==> src/rtl/alu_rs_pkg.sv <==
// Shared types and constants for the ALU reservation station.
// Age-ordered select is enabled by defining ALU_RS_AGE_PRIO_EN.
package alu_rs_pkg;

    typedef enum logic [1:0] {
        ENT_FREE,
        ENT_WAIT,
        ENT_READY
    } ent_state_e;

    localparam int unsigned TAG_FREE  = 0;
    localparam int unsigned DATA_FREE = 0;

endpackage

==> src/rtl/alu_rs_select.sv <==
// Issue select for the ALU reservation station: READY vector -> one-hot grant and index.
// With ALU_RS_AGE_PRIO_EN the oldest READY entry wins, otherwise the lowest index.
module alu_rs_select #(
    parameter int unsigned RS_DEPTH = 8,
    parameter int unsigned IDX_W    = $clog2(RS_DEPTH)
) (
    input  logic [RS_DEPTH-1:0]         ready,
`ifdef ALU_RS_AGE_PRIO_EN
    input  logic [RS_DEPTH*(IDX_W+1)-1:0] ages,
`endif
    output logic [RS_DEPTH-1:0]         grant,
    output logic [IDX_W-1:0]            idx,
    output logic                        valid
);

`ifdef ALU_RS_AGE_PRIO_EN
    localparam int unsigned AGE_W = IDX_W + 1;

    // Stamps span at most RS_DEPTH live values, so the MSB of the difference orders them.
    function automatic logic older(input logic [AGE_W-1:0] a, input logic [AGE_W-1:0] b);
        logic [AGE_W-1:0] diff;
        diff = a - b;
        return diff[AGE_W-1];
    endfunction

    always_comb begin
        grant = '0;
        idx   = '0;
        valid = 1'b0;
        for (int unsigned i = 0; i < RS_DEPTH; i++) begin
            if (ready[i] && (!valid || older(ages[i*AGE_W +: AGE_W], ages[idx*AGE_W +: AGE_W]))) begin
                valid = 1'b1;
                idx   = IDX_W'(i);
            end
        end
        if (valid) grant[idx] = 1'b1;
    end
`else
    always_comb begin
        grant = '0;
        idx   = '0;
        valid = 1'b0;
        for (int unsigned i = 0; i < RS_DEPTH; i++) begin
            if (ready[i] && !valid) begin
                valid = 1'b1;
                idx   = IDX_W'(i);
            end
        end
        if (valid) grant[idx] = 1'b1;
    end
`endif

endmodule

==> src/rtl/alu_rs.sv <==
// Reservation station and issue scheduler for the integer ALU: dispatch, CDB wakeup,
// single registered issue per cycle, branch kill/clear. Optional macro: ALU_RS_AGE_PRIO_EN.
module alu_rs
    import alu_rs_pkg::*;
#(
    parameter int unsigned RS_DEPTH = 8,
    parameter int unsigned DATA_W   = 32,
    parameter int unsigned TAG_W    = 4,
    parameter int unsigned BTAG_W   = 4,
    parameter int unsigned OP_W     = 5
) (
    input  logic              clk,
    input  logic              rst,
    input  logic              dispEn,
    input  logic [OP_W-1:0]   dispOp,
    input  logic [DATA_W-1:0] dispValO,
    input  logic [TAG_W-1:0]  dispTagO,
    input  logic              dispRdyO,
    input  logic [DATA_W-1:0] dispValT,
    input  logic [TAG_W-1:0]  dispTagT,
    input  logic              dispRdyT,
    input  logic [TAG_W-1:0]  dispWrtTag,
    input  logic [31:0]       dispAddr,
    input  logic [BTAG_W-1:0] dispBTag,
    input  logic              aluCdbEn,
    input  logic [TAG_W-1:0]  aluCdbTag,
    input  logic [DATA_W-1:0] aluCdbData,
    input  logic              lsbCdbEn,
    input  logic [TAG_W-1:0]  lsbCdbTag,
    input  logic [DATA_W-1:0] lsbCdbData,
    input  logic              bFreeEn,
    input  logic [1:0]        bFreeNum,
    input  logic              misTaken,
    output logic              rsFull,
    output logic              ALUworkEn,
    output logic [DATA_W-1:0] operandO,
    output logic [DATA_W-1:0] operandT,
    output logic [TAG_W-1:0]  wrtTag,
    output logic [OP_W-1:0]   opCode,
    output logic [31:0]       instAddr,
    output logic [BTAG_W-1:0] instBranchTag
);

    localparam int unsigned IDX_W = $clog2(RS_DEPTH);

    ent_state_e        state_q [RS_DEPTH], state_d [RS_DEPTH];
    logic              rdy_o_q [RS_DEPTH], rdy_o_d [RS_DEPTH];
    logic              rdy_t_q [RS_DEPTH], rdy_t_d [RS_DEPTH];
    logic [DATA_W-1:0] val_o_q [RS_DEPTH], val_o_d [RS_DEPTH];
    logic [DATA_W-1:0] val_t_q [RS_DEPTH], val_t_d [RS_DEPTH];
    logic [TAG_W-1:0]  tag_o_q [RS_DEPTH], tag_o_d [RS_DEPTH];
    logic [TAG_W-1:0]  tag_t_q [RS_DEPTH], tag_t_d [RS_DEPTH];
    logic [TAG_W-1:0]  wtag_q  [RS_DEPTH], wtag_d  [RS_DEPTH];
    logic [OP_W-1:0]   op_q    [RS_DEPTH], op_d    [RS_DEPTH];
    logic [31:0]       addr_q  [RS_DEPTH], addr_d  [RS_DEPTH];
    logic [BTAG_W-1:0] btag_q  [RS_DEPTH], btag_d  [RS_DEPTH];

    logic              work_en_q, work_en_d;
    logic [DATA_W-1:0] out_o_q, out_o_d, out_t_q, out_t_d;
    logic [TAG_W-1:0]  out_tag_q, out_tag_d;
    logic [OP_W-1:0]   out_op_q, out_op_d;
    logic [31:0]       out_addr_q, out_addr_d;
    logic [BTAG_W-1:0] out_btag_q, out_btag_d;

    logic [BTAG_W-1:0]   bmask;
    logic [RS_DEPTH-1:0] kill_vec, ready_vec, grant;
    logic [IDX_W-1:0]    sel_idx, free_idx;
    logic                sel_valid, free_found, disp_fire, issue_fire;

    // Operand snoop: ALU bus has priority over LSB bus on a (illegal) double match.
    function automatic logic [DATA_W:0] snoop(input logic rdy, input logic [TAG_W-1:0] tag,
                                              input logic [DATA_W-1:0] val);
        if (rdy) return {1'b1, val};
        if (aluCdbEn && aluCdbTag == tag) return {1'b1, aluCdbData};
        if (lsbCdbEn && lsbCdbTag == tag) return {1'b1, lsbCdbData};
        return {1'b0, val};
    endfunction

    always_comb begin
        bmask      = bFreeEn ? (BTAG_W'(1) << bFreeNum) : '0;
        free_idx   = '0;
        free_found = 1'b0;
        for (int unsigned i = 0; i < RS_DEPTH; i++) begin
            kill_vec[i]  = misTaken && |(btag_q[i] & bmask);
            ready_vec[i] = (state_q[i] == ENT_READY);
            if (state_q[i] == ENT_FREE && !free_found) begin
                free_found = 1'b1;
                free_idx   = IDX_W'(i);
            end
        end
        rsFull     = !free_found;
        disp_fire  = dispEn && !rsFull && !(misTaken && |(dispBTag & bmask));
        issue_fire = sel_valid && !kill_vec[sel_idx];
    end

`ifdef ALU_RS_AGE_PRIO_EN
    localparam int unsigned AGE_W = IDX_W + 1;
    logic [AGE_W-1:0]          age_q [RS_DEPTH], age_d [RS_DEPTH];
    logic [AGE_W-1:0]          age_cnt_q, age_cnt_d;
    logic [RS_DEPTH*AGE_W-1:0] ages_flat;

    always_comb begin
        age_d     = age_q;
        age_cnt_d = age_cnt_q + AGE_W'(disp_fire);
        ages_flat = '0;
        for (int unsigned i = 0; i < RS_DEPTH; i++) begin
            ages_flat[i*AGE_W +: AGE_W] = age_q[i];
            if (disp_fire && IDX_W'(i) == free_idx) age_d[i] = age_cnt_q;
        end
    end

    always_ff @(posedge clk or posedge rst) begin
        if (rst) begin
            for (int unsigned i = 0; i < RS_DEPTH; i++) age_q[i] <= '0;
            age_cnt_q <= '0;
        end else begin
            age_q     <= age_d;
            age_cnt_q <= age_cnt_d;
        end
    end
`endif

    alu_rs_select #(
        .RS_DEPTH (RS_DEPTH),
        .IDX_W    (IDX_W)
    ) u_select (
        .ready (ready_vec),
`ifdef ALU_RS_AGE_PRIO_EN
        .ages  (ages_flat),
`endif
        .grant (grant),
        .idx   (sel_idx),
        .valid (sel_valid)
    );

    always_comb begin
        state_d = state_q;
        rdy_o_d = rdy_o_q;
        rdy_t_d = rdy_t_q;
        val_o_d = val_o_q;
        val_t_d = val_t_q;
        tag_o_d = tag_o_q;
        tag_t_d = tag_t_q;
        wtag_d  = wtag_q;
        op_d    = op_q;
        addr_d  = addr_q;
        btag_d  = btag_q;
        for (int unsigned i = 0; i < RS_DEPTH; i++) begin
            if (state_q[i] != ENT_FREE) begin
                if (kill_vec[i] || grant[i]) begin
                    state_d[i] = ENT_FREE;
                end else begin
                    btag_d[i] = btag_q[i] & ~bmask;
                    {rdy_o_d[i], val_o_d[i]} = snoop(rdy_o_q[i], tag_o_q[i], val_o_q[i]);
                    {rdy_t_d[i], val_t_d[i]} = snoop(rdy_t_q[i], tag_t_q[i], val_t_q[i]);
                    if (rdy_o_d[i] && rdy_t_d[i]) state_d[i] = ENT_READY;
                    else                          state_d[i] = ENT_WAIT;
                end
            end else if (disp_fire && IDX_W'(i) == free_idx) begin
                {rdy_o_d[i], val_o_d[i]} = snoop(dispRdyO, dispTagO, dispValO);
                {rdy_t_d[i], val_t_d[i]} = snoop(dispRdyT, dispTagT, dispValT);
                tag_o_d[i] = dispTagO;
                tag_t_d[i] = dispTagT;
                wtag_d[i]  = dispWrtTag;
                op_d[i]    = dispOp;
                addr_d[i]  = dispAddr;
                btag_d[i]  = dispBTag & ~bmask;
                if (rdy_o_d[i] && rdy_t_d[i]) state_d[i] = ENT_READY;
                else                          state_d[i] = ENT_WAIT;
            end
        end
    end

    always_comb begin
        work_en_d  = issue_fire;
        out_o_d    = out_o_q;
        out_t_d    = out_t_q;
        out_tag_d  = out_tag_q;
        out_op_d   = out_op_q;
        out_addr_d = out_addr_q;
        out_btag_d = out_btag_q;
        if (issue_fire) begin
            out_o_d    = val_o_q[sel_idx];
            out_t_d    = val_t_q[sel_idx];
            out_tag_d  = wtag_q[sel_idx];
            out_op_d   = op_q[sel_idx];
            out_addr_d = addr_q[sel_idx];
            out_btag_d = btag_q[sel_idx] & ~bmask;
        end
    end

    always_ff @(posedge clk or posedge rst) begin
        if (rst) begin
            for (int unsigned i = 0; i < RS_DEPTH; i++) begin
                state_q[i] <= ENT_FREE;
                rdy_o_q[i] <= 1'b0;
                rdy_t_q[i] <= 1'b0;
                val_o_q[i] <= DATA_W'(DATA_FREE);
                val_t_q[i] <= DATA_W'(DATA_FREE);
                tag_o_q[i] <= TAG_W'(TAG_FREE);
                tag_t_q[i] <= TAG_W'(TAG_FREE);
                wtag_q[i]  <= TAG_W'(TAG_FREE);
                op_q[i]    <= '0;
                addr_q[i]  <= '0;
                btag_q[i]  <= '0;
            end
            work_en_q  <= 1'b0;
            out_o_q    <= DATA_W'(DATA_FREE);
            out_t_q    <= DATA_W'(DATA_FREE);
            out_tag_q  <= TAG_W'(TAG_FREE);
            out_op_q   <= '0;
            out_addr_q <= '0;
            out_btag_q <= '0;
        end else begin
            state_q    <= state_d;
            rdy_o_q    <= rdy_o_d;
            rdy_t_q    <= rdy_t_d;
            val_o_q    <= val_o_d;
            val_t_q    <= val_t_d;
            tag_o_q    <= tag_o_d;
            tag_t_q    <= tag_t_d;
            wtag_q     <= wtag_d;
            op_q       <= op_d;
            addr_q     <= addr_d;
            btag_q     <= btag_d;
            work_en_q  <= work_en_d;
            out_o_q    <= out_o_d;
            out_t_q    <= out_t_d;
            out_tag_q  <= out_tag_d;
            out_op_q   <= out_op_d;
            out_addr_q <= out_addr_d;
            out_btag_q <= out_btag_d;
        end
    end

    assign ALUworkEn     = work_en_q;
    assign operandO      = out_o_q;
    assign operandT      = out_t_q;
    assign wrtTag        = out_tag_q;
    assign opCode        = out_op_q;
    assign instAddr      = out_addr_q;
    assign instBranchTag = out_btag_q;

endmodule
==> config.mk <==
export PLATFORM = asap7
export DESIGN_NAME = alu_rs
export DESIGN_NICKNAME = d
export VERILOG_FILES = /design/src/rtl/alu_rs_pkg.sv /design/src/rtl/alu_rs_select.sv /design/src/rtl/alu_rs.sv
export SDC_FILE = /design/constraint.sdc
export NUM_CORES = 2
export LEC_CHECK = 0
export ABC_CLOCK_PERIOD_IN_PS = 6680
export BUFFER_PORTS_ARGS = -buffer_cell BUFx2_ASAP7_75t_R
export CAP_MARGIN = 20
export CELL_PAD_IN_SITES_DETAIL_PLACEMENT = 0
export CELL_PAD_IN_SITES_GLOBAL_PLACEMENT = 1
export CORE_ASPECT_RATIO = 1.75
export CORE_MARGIN = 0.75
export CORE_UTILIZATION = 45
export CORNER = WC
export DETAILED_ROUTE_END_ITERATION = 16
export PLACE_DENSITY_LB_ADDON = 0.1
export SKIP_CTS_REPAIR_TIMING = 1
export SLEW_MARGIN = 15
export SYNTH_ARGS = -nofsm -noshare
export SYNTH_HDL_FRONTEND = slang
export SYNTH_SLANG_ARGS = --single-unit
export TNS_END_PERCENT = 10
==> constraint.sdc <==
# times in ps, capacitances in fF
create_clock -name clk -period 6680 [get_ports clk]
set_clock_uncertainty 5 [all_clocks]
set_input_delay 334 -clock clk [delete_from_list [all_inputs] [get_ports clk]]
set_output_delay 334 -clock clk [all_outputs]
set_load 2 [all_outputs]
==> asap7_excerpts/config.mk <==
# Some lines of asap7/config.mk
# The design's config.mk overrides what is set with ?=.
export DONT_USE_CELLS          = *x1p*_ASAP7* *xp*_ASAP7*
export DONT_USE_CELLS          += SDF* ICG*
export MIN_ROUTING_LAYER       ?= M2
export MIN_CLK_ROUTING_LAYER   ?= M4
export MAX_ROUTING_LAYER       ?= M7
==> asap7_excerpts/tech.lef <==
# Some lines of asap7/lef/asap7_tech_1x_201209.lef
LAYER M2
  TYPE ROUTING ;
  DIRECTION HORIZONTAL ;
  WIDTH 0.018 ;
  PITCH 0.045 0.036 ;
END M2
LAYER M3
  TYPE ROUTING ;
  DIRECTION VERTICAL ;
  PITCH 0.036 ;
  WIDTH 0.018 ;
END M3
LAYER M4
  TYPE ROUTING ;
  DIRECTION HORIZONTAL ;
  PITCH 0.048 ;
  WIDTH 0.024 ;
END M4
LAYER M5
  TYPE ROUTING ;
  DIRECTION VERTICAL ;
  PITCH 0.048 ;
  WIDTH 0.024 ;
END M5
LAYER M6
  TYPE ROUTING ;
  DIRECTION HORIZONTAL ;
  PITCH 0.064 ;
  WIDTH 0.032 ;
END M6
LAYER M7
  TYPE ROUTING ;
  DIRECTION VERTICAL ;
  PITCH 0.064 ;
  WIDTH 0.032 ;
  TYPE ROUTING ;
  DIRECTION VERTICAL ;
END M7
# Some lines of asap7/lef/asap7sc7p5t_28_R_1x_220121a.lef
SITE asap7sc7p5t
  CLASS CORE ;
  SIZE 0.054 BY 0.270 ;
END asap7sc7p5t
==> asap7_excerpts/setRC.tcl <==
# Some lines of asap7/setRC.tcl
# kohm/um and fF/um, for estimates until the routed wires are extracted.
set_layer_rc -layer M2 -resistance 4.62311E-02 -capacitance 1.84542E-01
set_layer_rc -layer M3 -resistance 3.63251E-02 -capacitance 1.53955E-01
set_layer_rc -layer M4 -resistance 2.03083E-02 -capacitance 1.89434E-01
set_layer_rc -layer M5 -resistance 1.93005E-02 -capacitance 1.71593E-01
set_layer_rc -layer M6 -resistance 1.18619E-02 -capacitance 1.76146E-01
set_layer_rc -layer M7 -resistance 1.25311E-02 -capacitance 1.47030E-01
set_wire_rc -signal -resistance 3.23151E-02 -capacitance 1.73323E-01
set_wire_rc -clock -resistance 5.13971E-02 -capacitance 1.44549E-01
==> asap7_excerpts/cells.lib <==
/* An excerpt, not the whole library; the values are those that the flow read. Cells: for some kinds
   of gate, the type with the most total area after synthesis. Some cells of the worst setup path
   after synthesis are included. Delay tables are given for some arcs of that path. Of an arc's
   conditions, only those that set its delay on the path are kept. The other tables are samples, cut
   to their first index points. All files have the units and conditions of the first. Everything
   else is left out. */
/* asap7/lib/NLDM/asap7sc7p5t_AO_RVT_SS_nldm_211120.lib.gz */
library (asap7sc7p5t_AO_RVT_SS_nldm_211120) {
  delay_model : table_lookup;
  capacitive_load_unit (1,ff);
  leakage_power_unit : "1pW";
  time_unit : "1ps";
  voltage_unit : "1V";
  nom_temperature : 100;
  nom_voltage : 0.63;
  operating_conditions (PVT_0P63V_100C) {
    process : 1;
    temperature : 100;
    voltage : 0.63;
  }
  cell (AO22x1_ASAP7_75t_R) {
    area : 0.13122;
    leakage_power () {
      value : 1510.12;
    }
    pin (Y) {
      direction : output;
      function : "(A1 * A2) + (B1 * B2)";
    }
    pin (A1) {
      direction : input;
      capacitance : 0.347415;
      rise_capacitance : 0.347415;
      fall_capacitance : 0.346017;
    }
    pin (A2) {
      direction : input;
      capacitance : 0.380679;
      rise_capacitance : 0.378304;
      fall_capacitance : 0.380679;
    }
    pin (B1) {
      direction : input;
      capacitance : 0.36981;
      rise_capacitance : 0.36981;
      fall_capacitance : 0.365026;
    }
    pin (B2) {
      direction : input;
      capacitance : 0.395381;
      rise_capacitance : 0.395381;
      fall_capacitance : 0.395198;
    }
  }
}
/* asap7/lib/NLDM/asap7sc7p5t_INVBUF_RVT_SS_nldm_220122.lib.gz */
library (asap7sc7p5t_INVBUF_RVT_SS_nldm_211120) {
  lu_table_template (delay_template_7x7_x1) {
    variable_1 : input_net_transition;
    variable_2 : total_output_net_capacitance;
  }
  cell (BUFx2_ASAP7_75t_R) {
    area : 0.0729;
    leakage_power () {
      value : 1885.9;
    }
    pin (Y) {
      direction : output;
      function : "A";
    }
    pin (A) {
      direction : input;
      capacitance : 0.5065;
      rise_capacitance : 0.5065;
      fall_capacitance : 0.506375;
    }
  }
  cell (BUFx3_ASAP7_75t_R) {
    area : 0.08748;
    pin (Y) {
      direction : output;
      function : "A";
      timing () {
        related_pin : "A";
        timing_sense : positive_unate;
        timing_type : combinational;
        cell_fall (delay_template_7x7_x1) {
          index_1 ("5, 10, 20, 40, 80, 160, 320");
          index_2 ("1.44, 2.88, 5.76, 11.52, 23.04, 46.08, 92.16");
          values ( \
            "24.8193, 28.1881, 33.8516, 43.8214, 62.7618, 100.097, 174.548", \
            "26.432, 29.8185, 35.4588, 45.4512, 64.3912, 101.754, 176.216", \
            "30.0864, 33.4763, 39.1304, 49.1311, 68.0859, 105.434, 179.877", \
            "37.0392, 40.4033, 46.0787, 56.0753, 74.8951, 112.239, 186.67", \
            "47.6339, 51.3206, 57.2445, 67.4644, 86.3942, 123.388, 197.774", \
            "61.529, 65.5229, 72.0153, 82.5057, 101.724, 138.992, 212.794", \
            "79.2514, 83.8899, 91.0093, 102.165, 121.673, 158.937, 233.361" \
          );
        }
      }
    }
    pin (A) {
      direction : input;
      capacitance : 0.587707;
      rise_capacitance : 0.587656;
      fall_capacitance : 0.587707;
    }
  }
}
/* asap7/lib/NLDM/asap7sc7p5t_OA_RVT_SS_nldm_211120.lib.gz */
library (asap7sc7p5t_OA_RVT_SS_nldm_211120) {
  lu_table_template (delay_template_7x7_x1) {
    variable_1 : input_net_transition;
    variable_2 : total_output_net_capacitance;
  }
  cell (OA21x2_ASAP7_75t_R) {
    area : 0.10206;
    leakage_power () {
      value : 2495.68;
    }
    pin (Y) {
      direction : output;
      function : "(A1 * B) + (A2 * B)";
      timing () {
        related_pin : "B";
        timing_sense : positive_unate;
        timing_type : combinational;
        when : "(A1 * !A2)";
        cell_rise (delay_template_7x7_x1) {
          index_1 ("5, 10, 20, 40, 80, 160, 320");
          index_2 ("1.44, 2.88, 5.76, 11.52, 23.04, 46.08, 92.16");
          values ( \
            "31.3748, 37.1879, 47.3201, 66.2706, 103.404, 177.302, 324.842", \
            "32.7354, 38.5181, 48.6489, 67.6206, 104.745, 178.646, 326.18", \
            "35.238, 41.0318, 51.1656, 70.1338, 107.277, 181.18, 328.713", \
            "40.1875, 45.9779, 56.11, 75.0625, 112.223, 186.125, 333.661", \
            "48.4416, 54.4008, 64.7197, 83.7389, 120.904, 194.813, 342.381", \
            "60.4605, 66.692, 77.1917, 96.3661, 133.995, 207.638, 355.171", \
            "77.876, 84.6309, 95.6108, 115.022, 152.373, 226.569, 374.313" \
          );
        }
      }
    }
    pin (A1) {
      direction : input;
      capacitance : 0.513005;
      rise_capacitance : 0.508331;
      fall_capacitance : 0.513005;
    }
    pin (A2) {
      direction : input;
      capacitance : 0.542924;
      rise_capacitance : 0.542924;
      fall_capacitance : 0.542145;
    }
    pin (B) {
      direction : input;
      capacitance : 0.531608;
      rise_capacitance : 0.531608;
      fall_capacitance : 0.525547;
    }
  }
}
/* asap7/lib/NLDM/asap7sc7p5t_SEQ_RVT_SS_nldm_220123.lib */
library (asap7sc7p5t_SEQ_RVT_SS_nldm_220123) {
  power_lut_template (passive_power_template_7x1) {
    variable_1 : input_transition_time;
  }
  cell (DFFASRHQNx1_ASAP7_75t_R) {
    area : 0.37908;
    leakage_power () {
      value : 4004.39;
    }
    pin (QN) {
      direction : output;
      function : "IQN";
    }
    pin (CLK) {
      direction : input;
      capacitance : 0.433982;
      rise_capacitance : 0.433982;
      fall_capacitance : 0.433396;
      internal_power () {
        when : "(!D * !RESETN * !SETN * !QN)";
        rise_power (passive_power_template_7x1) {
          index_1 ("5, 10");
          values ( \
            "0.212268, 0.210696" \
          );
        }
      }
    }
    pin (D) {
      direction : input;
      capacitance : 0.527811;
      rise_capacitance : 0.527811;
      fall_capacitance : 0.521693;
    }
    pin (RESETN) {
      direction : input;
      capacitance : 0.704025;
      rise_capacitance : 0.704025;
      fall_capacitance : 0.701066;
    }
    pin (SETN) {
      direction : input;
      capacitance : 1.02641;
      rise_capacitance : 1.02641;
      fall_capacitance : 1.0259;
    }
    ff (IQN,IQNN) {
      clear : "!SETN";
      clocked_on : "CLK";
      next_state : "!D";
      preset : "!RESETN";
    }
  }
}
/* asap7/lib/NLDM/asap7sc7p5t_SIMPLE_RVT_SS_nldm_211120.lib.gz */
library (asap7sc7p5t_SIMPLE_RVT_SS_nldm_211120) {
  lu_table_template (delay_template_7x7_x1) {
    variable_1 : input_net_transition;
    variable_2 : total_output_net_capacitance;
  }
  cell (AND2x2_ASAP7_75t_R) {
    area : 0.08748;
    leakage_power () {
      value : 2258.46;
    }
    pin (Y) {
      direction : output;
      function : "(A * B)";
      timing () {
        related_pin : "B";
        timing_sense : positive_unate;
        timing_type : combinational;
        cell_fall (delay_template_7x7_x1) {
          index_1 ("5, 10, 20, 40, 80, 160, 320");
          index_2 ("1.44, 2.88, 5.76, 11.52, 23.04, 46.08, 92.16");
          values ( \
            "28.4799, 33.1928, 41.1152, 55.6228, 83.7529, 139.663, 251.243", \
            "30.1334, 34.8366, 42.7967, 57.3146, 85.4659, 141.352, 252.937", \
            "33.7086, 38.4094, 46.3877, 60.9097, 89.1309, 145.002, 256.54", \
            "40.9098, 45.5245, 53.4123, 67.8477, 96.0312, 151.862, 263.44", \
            "52.0512, 57.0897, 65.2995, 79.9126, 107.983, 163.351, 274.894", \
            "67.3305, 72.7524, 81.4372, 96.4364, 124.595, 180.207, 290.629", \
            "87.5312, 93.6967, 103.125, 118.586, 147.11, 203.057, 314.595" \
          );
        }
      }
    }
    pin (A) {
      direction : input;
      capacitance : 0.447496;
      rise_capacitance : 0.447496;
      fall_capacitance : 0.437154;
    }
    pin (B) {
      direction : input;
      capacitance : 0.490388;
      rise_capacitance : 0.489888;
      fall_capacitance : 0.490388;
    }
  }
}
# == The excerpt's cells in the synthesized netlist ==
# synth_cells_by_type
cell_type,n,area_um2
DFFASRHQNx1,1078,408.648
OA21x2,960,97.978
AO22x1,520,68.234
BUFx2,720,52.488
AND2x2,512,44.790
BUFx3,51,4.461
other types (40),3170,322.714
all cells,7011,999.313

# == Worst setup path after synthesis, arc by arc ==
# No wires, ideal clock.
# synth_launch
kind,input -> register
port_arrival_ps,334.0
# synth_arcs
cell_type,arc,edge_in_out,input_slew_ps,fanout,load_cap_fF,arc_delay_ps
BUFx3,A to Y,fall to fall,0.0,9,6.11,32.8
NAND2x1,A to Y,fall to rise,27.6,3,1.94,31.2
NOR2x1,B to Y,rise to fall,40.4,7,3.68,38.0
AO222x2,C1 to Y,fall to fall,44.7,2,0.80,67.6
AO22x1,A2 to Y,fall to fall,21.9,5,3.40,57.5
OR3x1,B to Y,fall to fall,43.1,1,0.49,48.8
AND2x2,B to Y,fall to fall,16.8,1,0.51,29.5
BUFx2,A to Y,fall to fall,11.2,10,6.74,44.8
BUFx2,A to Y,fall to fall,40.2,10,9.24,61.3
NAND2x1,B to Y,fall to rise,52.4,1,0.53,23.7
OA21x2,B to Y,rise to rise,26.6,1,0.53,33.2
# synth_path_end
t_arrival_ps,802.4
t_required_ps,6640.9
slack_ps,5838.5

==> flow_summary.yaml <==
status:
  outcome: "finished clean"
route:
  firstDrtPassIters: 6
  drtIter0Drc: 2451
  vias: 82000
  wl_m4_mm: 4.54
  vias_per_cell: 9.70
  drt-total-wl_mm: 36.9
  m2Wirelength_mm: 10.9
  route.detailed.wl_per_inst_um: 4.36
  route.m3.wl_mm: 19.3
  drc: 0
  ant_nets: 0
timing:
  fmax_mhz: 737
  whs_ps: 84.6
  final-hold-violation-count: 0
  timing.slew.headroom: 0.0583
  maxSlewViolCount: 0
  rsz0062_at_grt: "false"
  post-route-min-period_ps: 1358
  final-setup-viol-count: 0
  period_share: 0.203
  fin_ws_ps: 5322
  finalSetupTns_ps: 0
  tightest_slew_ps: 301
setup_path:
  critPathCaptureType: "register"
  critPathArrivalTime_ps: 1453
  r2r-end: "operandO[22]"
  r2r_slack_ps: 5322
  crit-reg2reg-launch: "state_q[8]"
  path_class: "register to register"
  critPathLaunchType: "register"
  r2r_cells: 12
  cp_max_fo: 77
  worst_ep_required_time_ps: 6776
  cp-endpoint: "operandO[22]"
  startpoint: "state_q[8]"
logic_synthesis:
  synth_warnings: 1
  ys_seq_elements: 1078
  ys_seq_area_frac: 0.409
  yosysTopAreaCell: "DFFASRHQNx1"
  synthTopCellsByArea: "DFFASRHQNx1 (41%), OA21x2 (9.8%), AO22x1 (6.8%), BUFx2 (5.3%), AND2x2 (4.5%)"
  synthXorXnorAreaFrac: 0.0231
  synth_cell_types: 46
  synth_top_area_share: 0.409
  synth_compound_area_frac: 0.331
  yosys.area_share.adder: 0
  netlist_instances: 7011
  syn_area_sq_um: 999
  synth_comb_area_leader: "compound AO/OA/AOI/OAI gates"
  syn_avg_cell_area_sq_um: 0.143
  synthSimpleGateAreaFrac: 0.158
power:
  p_leak_nw: 10700
  ir_worst_vdd_mv: 0.501
  power_uw: 849
  cellPowerDensity_nw_per_um2: 791
die:
  core_area_sq_um: 2210
  num_rows: 230
  die_width_um: 37.1
  start_util: 0.452
  die_h_um: 63.8
  pin_count: 311
  die_area_sq_um: 2370
global_routing:
  grt_use_total: 0.180
  grt_overflow: 0
  grt_start_max_net_pins: 94
  grt_pass1_vias: 70900
  grt_pass1_wl_mm: 50.2
final_layout:
  postLayoutCellArea_sq_um: 1070
  drive_gt1_frac: 0.314
  nets: 8032
  area_growth_pct: 7.37
  final_cell_mix: "DFFASRHQNx1 (1078), TIEHIx1 (1078), OA21x2 (960)"
  diodes: 0
placement:
  port_buffers: 310
  place_worst_setup_slack_ps: 5310
  routabilityCongestion: 0.636
  hpwlAfterDp_mm: 22.0
  dpl_cell_area_sq_um: 1040
cts:
  clock_path_buffers: 3
  h-tree-depth: 2
  clock_sinks: 1078
  clk_latency_ps: 141
  cts_tree: "done"
  cts-root-buf: "BUFx16f"
  clkSlewWorstSetupHoldPaths_ps: 24
  cts_buffers: 58
run:
  maxCapViolations: 0
hold_path:
  hp-class: "register to register"
==> logic make-up (layout without fill, tap and decap cells) <==
logic type	count (synthesis)	after routing
xor+xnor	144	144
simple gates	1774	1774
other cells	1	1078
compound gates	2827	2827
buf+inv	1187	980
flops	1078	1078
==> layer usage <==
layer / track usage / part of all wire / up-vias
M1: - / - / 26100
M2: 0.356 / 0.30 / 47400
M3: 0.401 / 0.52 / 7420
M4: 0.0519 / 0.12 / 1043
M5: 0.0629 / 0.057 / 25
M6: 0.000364 / 0.00051 / 8
M7: 0.00256 / 0.0017 / -
==> registers in the layout (all words and copies together) (netlist names), 8 cells and up <==
register  cells
addr_q      256
val_o_q     256
val_t_q     256
op_q         40
btag_q       32
instAddr     32
operandO     32
operandT     32
tag_o_q      32
tag_t_q      32
wtag_q       32
state_q      16
rdy_o_q       8
rdy_t_q       8
==> cell usage after synthesis (all sizes together) <==
cell,n
OR5,5
OR4,66
AOI21,114
AO21,327
OAI22,23
OR2,23
OR3,54
OA33,93
BUF,797
TIEHI,1
AND5,32
NOR3,1
OAI21,20
AO22,523
AO211,6
AND4,30
OA222,2
AOI211,24
INV,390
OA22,102
OA31,2
XNOR2,9
OA211,26
AO32,339
AND2,512
AO221,242
NAND2,500
AOI22,22
NOR2,284
OA21,960
AO222,1
AND3,266
AO31,1
DFFASRHQN,1078
NAND3,1
XOR2,135
==> critical path, stage by stage (launching register included) <==
cell and delay (ps):
DFFASRHQNx1 108, BUFx2 151, AO22x2 96, OR4x1 39, AND3x1 53, BUFx5 107
AOI211x1 71, AOI211x1 118, BUFx5 105, NOR2x2 97, BUFx5 107, BUFx3 111
AOI21x1 34
==> layout make-up <==
type / count / area (sq um)
Sequential cell: 1078 / 409
Inverter: 390 / 17.1
Clock inverter: 24 / 2.68
Tie cell: 1078 / 47.2
Fill cell: 11600 / 1140
Tap cell: 576 / 16.8
Timing Repair Buffer: 481 / 40.0
Clock buffer: 85 / 28.9
Multi-Input combinational cell: 4745 / 512
==> how the worst min path moves through the flow <==
stage | slack [ps] | endpoint | start | cells past startpoint
final | 85 | btag_q[23] | btag_q[23] | 1
after global routing | 90 | btag_q[2] | btag_q[2] | 1
after CTS | 85 | btag_q[23] | btag_q[23] | 1
after detailed placement | 84 | btag_q[23] | btag_q[23] | 1
after global placement | 87 | btag_q[23] | btag_q[23] | 1
after floorplan | 77 | rdy_o_q[0] | rdy_o_q[0] | 1
==> power by group <==
group	leakage [nW]	switching (mW)	total [mW]	internal (mW)
sequential	2780	0.0351	0.256	0.218
clock	674	0.0570	0.135	0.0772
combinational	7220	0.230	0.458	0.221
total	10700	0.322	0.849	0.516
==> stage by stage <==
step | instances | util
after detailed placement | 8342 | 0.471
after global placement | 8340 | 0.470
after global routing | 8457 | 0.486
final | 8457 | 0.486
after CTS | 8451 | 0.485
after floorplan | 8088 | -
No activity file was read; power rests on OpenSTA's default activity.
